[config.mk]
export PLATFORM = ihp-sg13g2
export DESIGN_NAME = lc4_pipe_hazard_ctrl
export DESIGN_NICKNAME = d
export VERILOG_FILES = /design/src/rtl/lc4_pipe_hazard_ctrl.sv
export SDC_FILE = /design/constraint.sdc
export NUM_CORES = 1
export LEC_CHECK = 0
export BUFFER_PORTS_ARGS = -buffer_cell sg13g2_buf_2
export CAP_MARGIN = 20
export CORE_MARGIN = 22
export CORE_UTILIZATION = 48
export DETAILED_ROUTE_END_ITERATION = 8
export GPL_TIMING_DRIVEN = 0
export MAX_ROUTING_LAYER = Metal4
export PLACE_DENSITY_LB_ADDON = 0.15
export SKIP_CTS_REPAIR_TIMING = 1
export SYNTH_ARGS = -nofsm -noshare
export SYNTH_HDL_FRONTEND = slang
export SYNTH_SLANG_ARGS = --single-unit
[constraint.sdc]
create_clock -name clk -period 1.36 [get_ports clk]
set_input_delay 0.068 -clock clk [delete_from_list [all_inputs] [get_ports clk]]
set_output_delay 0.068 -clock clk [all_outputs]
set_load 0.01 [all_outputs]
[src/rtl/lc4_pipe_hazard_ctrl.sv]
// LC4 five-stage pipeline sequencer: load-use / redirect hazard detection, per-stage
// stall codes carried to W, and saturating W-stage bubble/flush counters.
module lc4_pipe_hazard_ctrl #(
    parameter int unsigned CNT_W      = 16,
    parameter logic [1:0]  RESET_CODE = 2'b10
) (
    input  logic             clk,
    input  logic             rst,
    input  logic             gwe,
    input  logic [2:0]       d_rs,
    input  logic [2:0]       d_rt,
    input  logic             d_rs_re,
    input  logic             d_rt_re,
    input  logic             d_is_store,
    input  logic             d_is_branch,
    input  logic [2:0]       x_rd,
    input  logic             x_is_load,
    input  logic             x_redirect,
    output logic             pc_we,
    output logic             fd_we,
    output logic             fd_flush,
    output logic             dx_bubble,
    output logic [1:0]       x_code,
    output logic [1:0]       w_code,
    output logic [CNT_W-1:0] bubble_cnt,
    output logic [CNT_W-1:0] flush_cnt
);

    typedef enum logic [1:0] {
        CODE_VALID  = 2'd0,
        CODE_UNUSED = 2'd1,
        CODE_FLUSH  = 2'd2,
        CODE_BUBBLE = 2'd3
    } code_t;

    code_t d_c, x_c, m_c, w_c;
    logic  x_valid;
    logic  lu;
    logic  rd;
    logic  dep;

    always_comb begin
        x_valid = (x_c == CODE_VALID);
        // STR's rt is bypassed W->M, so only non-store rt reads create a dependence
        dep = (d_rs_re && (d_rs == x_rd))
            || (d_rt_re && !d_is_store && (d_rt == x_rd))
            || d_is_branch;
        lu  = x_valid && x_is_load && (d_c == CODE_VALID) && dep;
        rd  = x_valid && x_redirect;
    end

    always_comb begin
        pc_we     = 1'b1;
        fd_we     = 1'b1;
        fd_flush  = 1'b0;
        dx_bubble = 1'b0;
        if (rd) begin
            fd_flush  = 1'b1;
            dx_bubble = 1'b1;
        end else if (lu) begin
            pc_we     = 1'b0;
            fd_we     = 1'b0;
            dx_bubble = 1'b1;
        end
    end

    assign x_code = x_c;
    assign w_code = w_c;

    // Reset is gated by gwe like every other state update.
    always_ff @(posedge clk) begin
        if (gwe) begin
            if (rst) begin
                d_c        <= code_t'(RESET_CODE);
                x_c        <= code_t'(RESET_CODE);
                m_c        <= code_t'(RESET_CODE);
                w_c        <= code_t'(RESET_CODE);
                bubble_cnt <= '0;
                flush_cnt  <= '0;
            end else begin
                w_c <= m_c;
                m_c <= x_c;
                if (rd) begin
                    x_c <= CODE_FLUSH;
                    d_c <= CODE_FLUSH;
                end else if (lu) begin
                    x_c <= CODE_BUBBLE;
                    d_c <= d_c;
                end else begin
                    x_c <= d_c;
                    d_c <= CODE_VALID;
                end
                if ((w_c == CODE_BUBBLE) && (bubble_cnt != '1)) begin
                    bubble_cnt <= bubble_cnt + 1'b1;
                end
                if ((w_c == CODE_FLUSH) && (flush_cnt != '1)) begin
                    flush_cnt <= flush_cnt + 1'b1;
                end
            end
        end
    end

endmodule

Word-level counts from Yosys, hierarchy flattened:

Index checks and enable logic that the tools add are counted.

* $add $sub $neg: 2
* equality and inequality tests: 7
* multiplexer cells: 9
* reduce and logical (&&, ||, !) cells: 21

Operators by type and width (number)
* adder 16 x 1 -> 16 bit, second input constant: 2
* two-way mux 16 bit: 2
* != test 16 bit, second input constant: 2
* logical AND 1 bit: 9
* equality test 3 bit: 2
* two-way mux 1 bit: 6
* AND reduction 2 bit: 3
* equality test 2 bit, second input constant: 2
* logical NOT 2 bit: 2
* nonzero test 2 bit: 2
* != test 3 x 2 -> 1 bit, second input constant: 1
* OR reduction 3 bit: 1
* logical OR 1 bit: 2
* two-way mux 2 bit: 1
* OR reduction 2 bit: 1
* logical NOT 1 bit: 1

* register bits: 39
* input port bits: 18
* output and inout bits: 40
* word-level logic and storage cells: 46

Logic depth before layout (Yosys ltp):

* word-level depth: 8
* depth in mapped cells: 6
* gate-level depth less buffers: 5

Least setup slack after synthesis:

OpenSTA, ideal clock, no wires.

* path type: reg2reg
* from: register flush_cnt[1]
* to: register flush_cnt[11]
* library setup time: 127 ps
* data arrival time: 1024 ps
* data required time: 1233 ps
* setup slack: 209 ps
* cell stages (with the launch flop): 6
* path buffers: 0
* period minus slack after synthesis: 1151 ps
* path through: dfrbpq_1 nand3_1 nor4_2 nand4_1 mux2_1 o21ai_1

* cells in the longest elaborated chain, start to end: 4
* elaborated cells on any way between the ends: 6
* those cells by class: 1 x add/sub; 1 x eq/ne; 1 x mux; 3 x reduce/logical

Ends and longest elaborated chain
* start, declared: RTL line 26 `output logic [CNT_W-1:0] flush_cnt`
* start signal, assigned: RTL line 97 `flush_cnt <= flush_cnt + 1'b1;`
* branches (longest 4 deep; another with adder 16 x 1 -> 16 bit)

Parallel ways; which one is timed is not known. The select of a mux whose other input is x is not followed.
A chain may end at the register's enable or synchronous reset.

Worst setup path in the final report:

* from: register bubble_cnt[12]
* to: register bubble_cnt[2]

* cells in the longest elaborated chain, start to end: 4

Ends and longest elaborated chain
* start, declared: RTL line 25 `output logic [CNT_W-1:0] bubble_cnt,`
* start signal, assigned: RTL line 94 `bubble_cnt <= bubble_cnt + 1'b1;`
* != test 16 bit: RTL line 93 `if ((w_c == CODE_BUBBLE) && (bubble_cnt != '1)) begin`
* logical AND 1 bit: RTL line 93
* nonzero test 2 bit (no source line)
* AND reduction 2 bit (no source line)

No other way between the ends.

==> metrics.yaml <==
synth:
  yosysWarningCount: 1
  synthTopCellsByCount: "dfrbpq_1 (39), nand2_1 (27), nand3_1 (21), o21ai_1 (21), inv_1 (18)"
  synthFlopType: "dfrbpq_1"
  ys_types: 33
  ys_seq_area_share_pct: 45.1
  synthesis.area_sq_mm: 0.00423
  synth_cells: 275
  synth_top_cell_area_share_pct: 45.1
  ys_ff_latch: 39
  yosysMostFrequentCell: "dfrbpq_1"
  yosys.area.top_type: "dfrbpq_1"
  synth.area.top_cells: "dfrbpq_1 (45%), nand2_1 (4.6%), nand3_1 (4.5%), o21ai_1 (4.5%), mux2_1 (4.3%)"
  avgSynthCellArea_sq_um: 15.4
worst_hold_path:
  hp-class: "in2reg"
  whs_path_depth: 3
timing:
  hold_viol: 0
  fin_crit_ns: 1.28
  max_freq_mhz: 782
  worstMarginPinSlew_ns: 0.272
  drv_fanout: 0
  period_share_pct: 94.1
  setup_viol: 0
  skew_ns: 0.00889
  slew_headroom_pct: 89.1
  finalMaxSlewViolations: 0
global_route:
  gr-usage-all-layers_pct: 9.16
  busiest_layer: "Metal2"
  grtUsagemetal4_pct: 0
  grt_start_max_net_pins: 9
  overflow: 0
  metal2_usage_pct: 16.8
  grt_pass1_vias: 2236
  grt_pass1_wl_um: 14100
  use_metal3_pct: 10.3
  antenna_found_initial: 0
floorplanning:
  die_h_um: 138
  initial_utilization_pct: 49.9
  tap-cell-count: 0
  die_area_sq_mm: 0.0190
  rows: 24
  ios: 58
  die_x_um: 138
  core_area_sq_mm: 0.00849
power:
  p_leak_nw: 220
  power_density_mw_per_mm2: 472
  vdd_drop_max_mv: 6.10
placement:
  placed_area_sq_mm: 0.00509
  hpwl_um: 7110
  gp_congestion: 0.676
  place_inst: 379
  io_buffers: 55
finish:
  final_cells: 396
  nets: 415
  syn_to_final_growth_pct: 24.6
  design_area_sq_mm: 0.00528
  antennaDiodeCount: 0
  drive_above_1_share_pct: 19.2
drt:
  ant_nets: 0
  vias_per_cell: 5.61
  drt_iter0_drc: 142
  routedWlPerCell_um: 22.9
  drc: 0
  wl_metal3_um: 4130
  metal4_length_um: 189
  finalWirelength_um: 9080
  firstDrtPassIters: 4
  num_vias: 2221
  wl_metal2_um: 4760
setup_path:
  crit_chain: "buf_1, nand4_1, or3_1, o21ai_1, mux2_1, a21o_1"
  path_max_fanout: 8
  r2r_setup_slack_ns: 0.08
  start_kind: "flip-flop"
  crit_buf_inv: 1
  critical-path-top-delay-family: "simple AND/OR/NAND/NOR gates"
  critPathMaxStageDelay_ns: 0.23
  cp.depth: 6
  worstPathArrival_ns: 1.40
  crit_type: "reg2reg"
  slowest_stage: "or3_1"
  end_kind: "flip-flop"
  worstPathRequired_ns: 1.48
  ff2ff_path_depth: 6
outcome:
  status: "finished, final reports clean"
cts:
  numCtsBuffers: 9
  cts_root_buffer: "buf_4"
  insertion_delay_ns: 0.23
  clkTransAtPathRegs_ns: 0.05
  cts-htree-levels: 3
  cts_tree: "done"
  clock_sinks: 39
  cts.path.max_buffers: 2
job:
  drv_cap: 0
-- state kept, by name, indices dropped and copies added (netlist names) --
register	flops
bubble_cnt	16
d_c	1
flush_cnt	16
m_c	2
w_code	2
x_code	2
-- routing by layer --
layer,up-vias,part of all wire [%]
Metal5,-,0
Metal4,0,2.1
Metal3,30,45
Metal2,972,52
Metal1,1219,-
-- cell usage in the layout, fill, tap and decap left out, types with 2 or more instances in the layout --
master,n
nand2_2,2
or3_1,4
a22oi_1,3
buf_1,25
tiehi,39
a21o_1,5
nor3_1,12
nand3b_1,2
nand2b_1,4
nand2_1,27
nand4_1,13
and4_1,6
nor2_1,17
o21ai_1,21
and2_1,2
buf_4,9
dfrbpq_1,39
or4_1,5
nor4_1,2
inv_1,19
a221oi_1,3
nor2b_1,15
mux2_1,10
a21oi_1,10
buf_2,59
nand3_1,21
or2_1,4
nor4_2,2
and3_1,6
xnor2_1,6
-- metrics by stage --
stage / util [%] / power, mW / TNS (ns) / worst slack, ns / hold slack, ns
after global routing: 62.1 / 2.58 / -0.0211 / -0.0168 / 0.0741
after global placement: 59.0 / 1.99 / 0 / 0.0770 / 0.296
after CTS: 61.5 / 2.51 / 0 / 0.0602 / 0.0614
after floorplan: - / 1.87 / 0 / 0.209 / 0.217
after detailed placement: 59.9 / 2.00 / 0 / 0.0510 / 0.303
final: 62.1 / 2.49 / 0 / 0.0807 / 0.0714
-- logic make-up after synthesis --
| group | synth area share, % |
|---|---|
| multiplexers | 4.29 |
| AO/OA/AOI/OAI | 10.3 |
| XOR/XNOR | 2.06 |
| AND/OR/NAND/NOR | 33.7 |
| other | 0.171 |
| buffers and inverters | 4.33 |
| flip-flops | 45.1 |
-- power by group --
| part | total (mW) | internal [mW] | switching (mW) |
|---|---|---|---|
| Combinational | 0.260 | 0.128 | 0.132 |
| Sequential | 1.72 | 1.65 | 0.0712 |
| Clock | 0.513 | 0.245 | 0.268 |
-- tightest hold or removal path, stage by stage --
cell and delay [ns]:
buf_2 0.06, nand4_1 0.08, a22oi_1 0.06
-- layout make-up --
type,count,area (sq um)
sequential,39,1910
clock inverter,1,5.44
multi-input combinational,206,2130
inverter,18,98.0
tie,39,283
clock buffer,9,131
buffer,11,85.3
timing repair buffer,73,631
fill,477,3220
-- worst paths after layout --
kind | startpoint | endpoint
min reg2reg | m_c[1] | m_c[1]
max reg2reg | bubble_cnt[12] | bubble_cnt[2]
min | x_is_load | x_code[1]
max | bubble_cnt[12] | bubble_cnt[2]
Power figures use the tool's default switching activity.
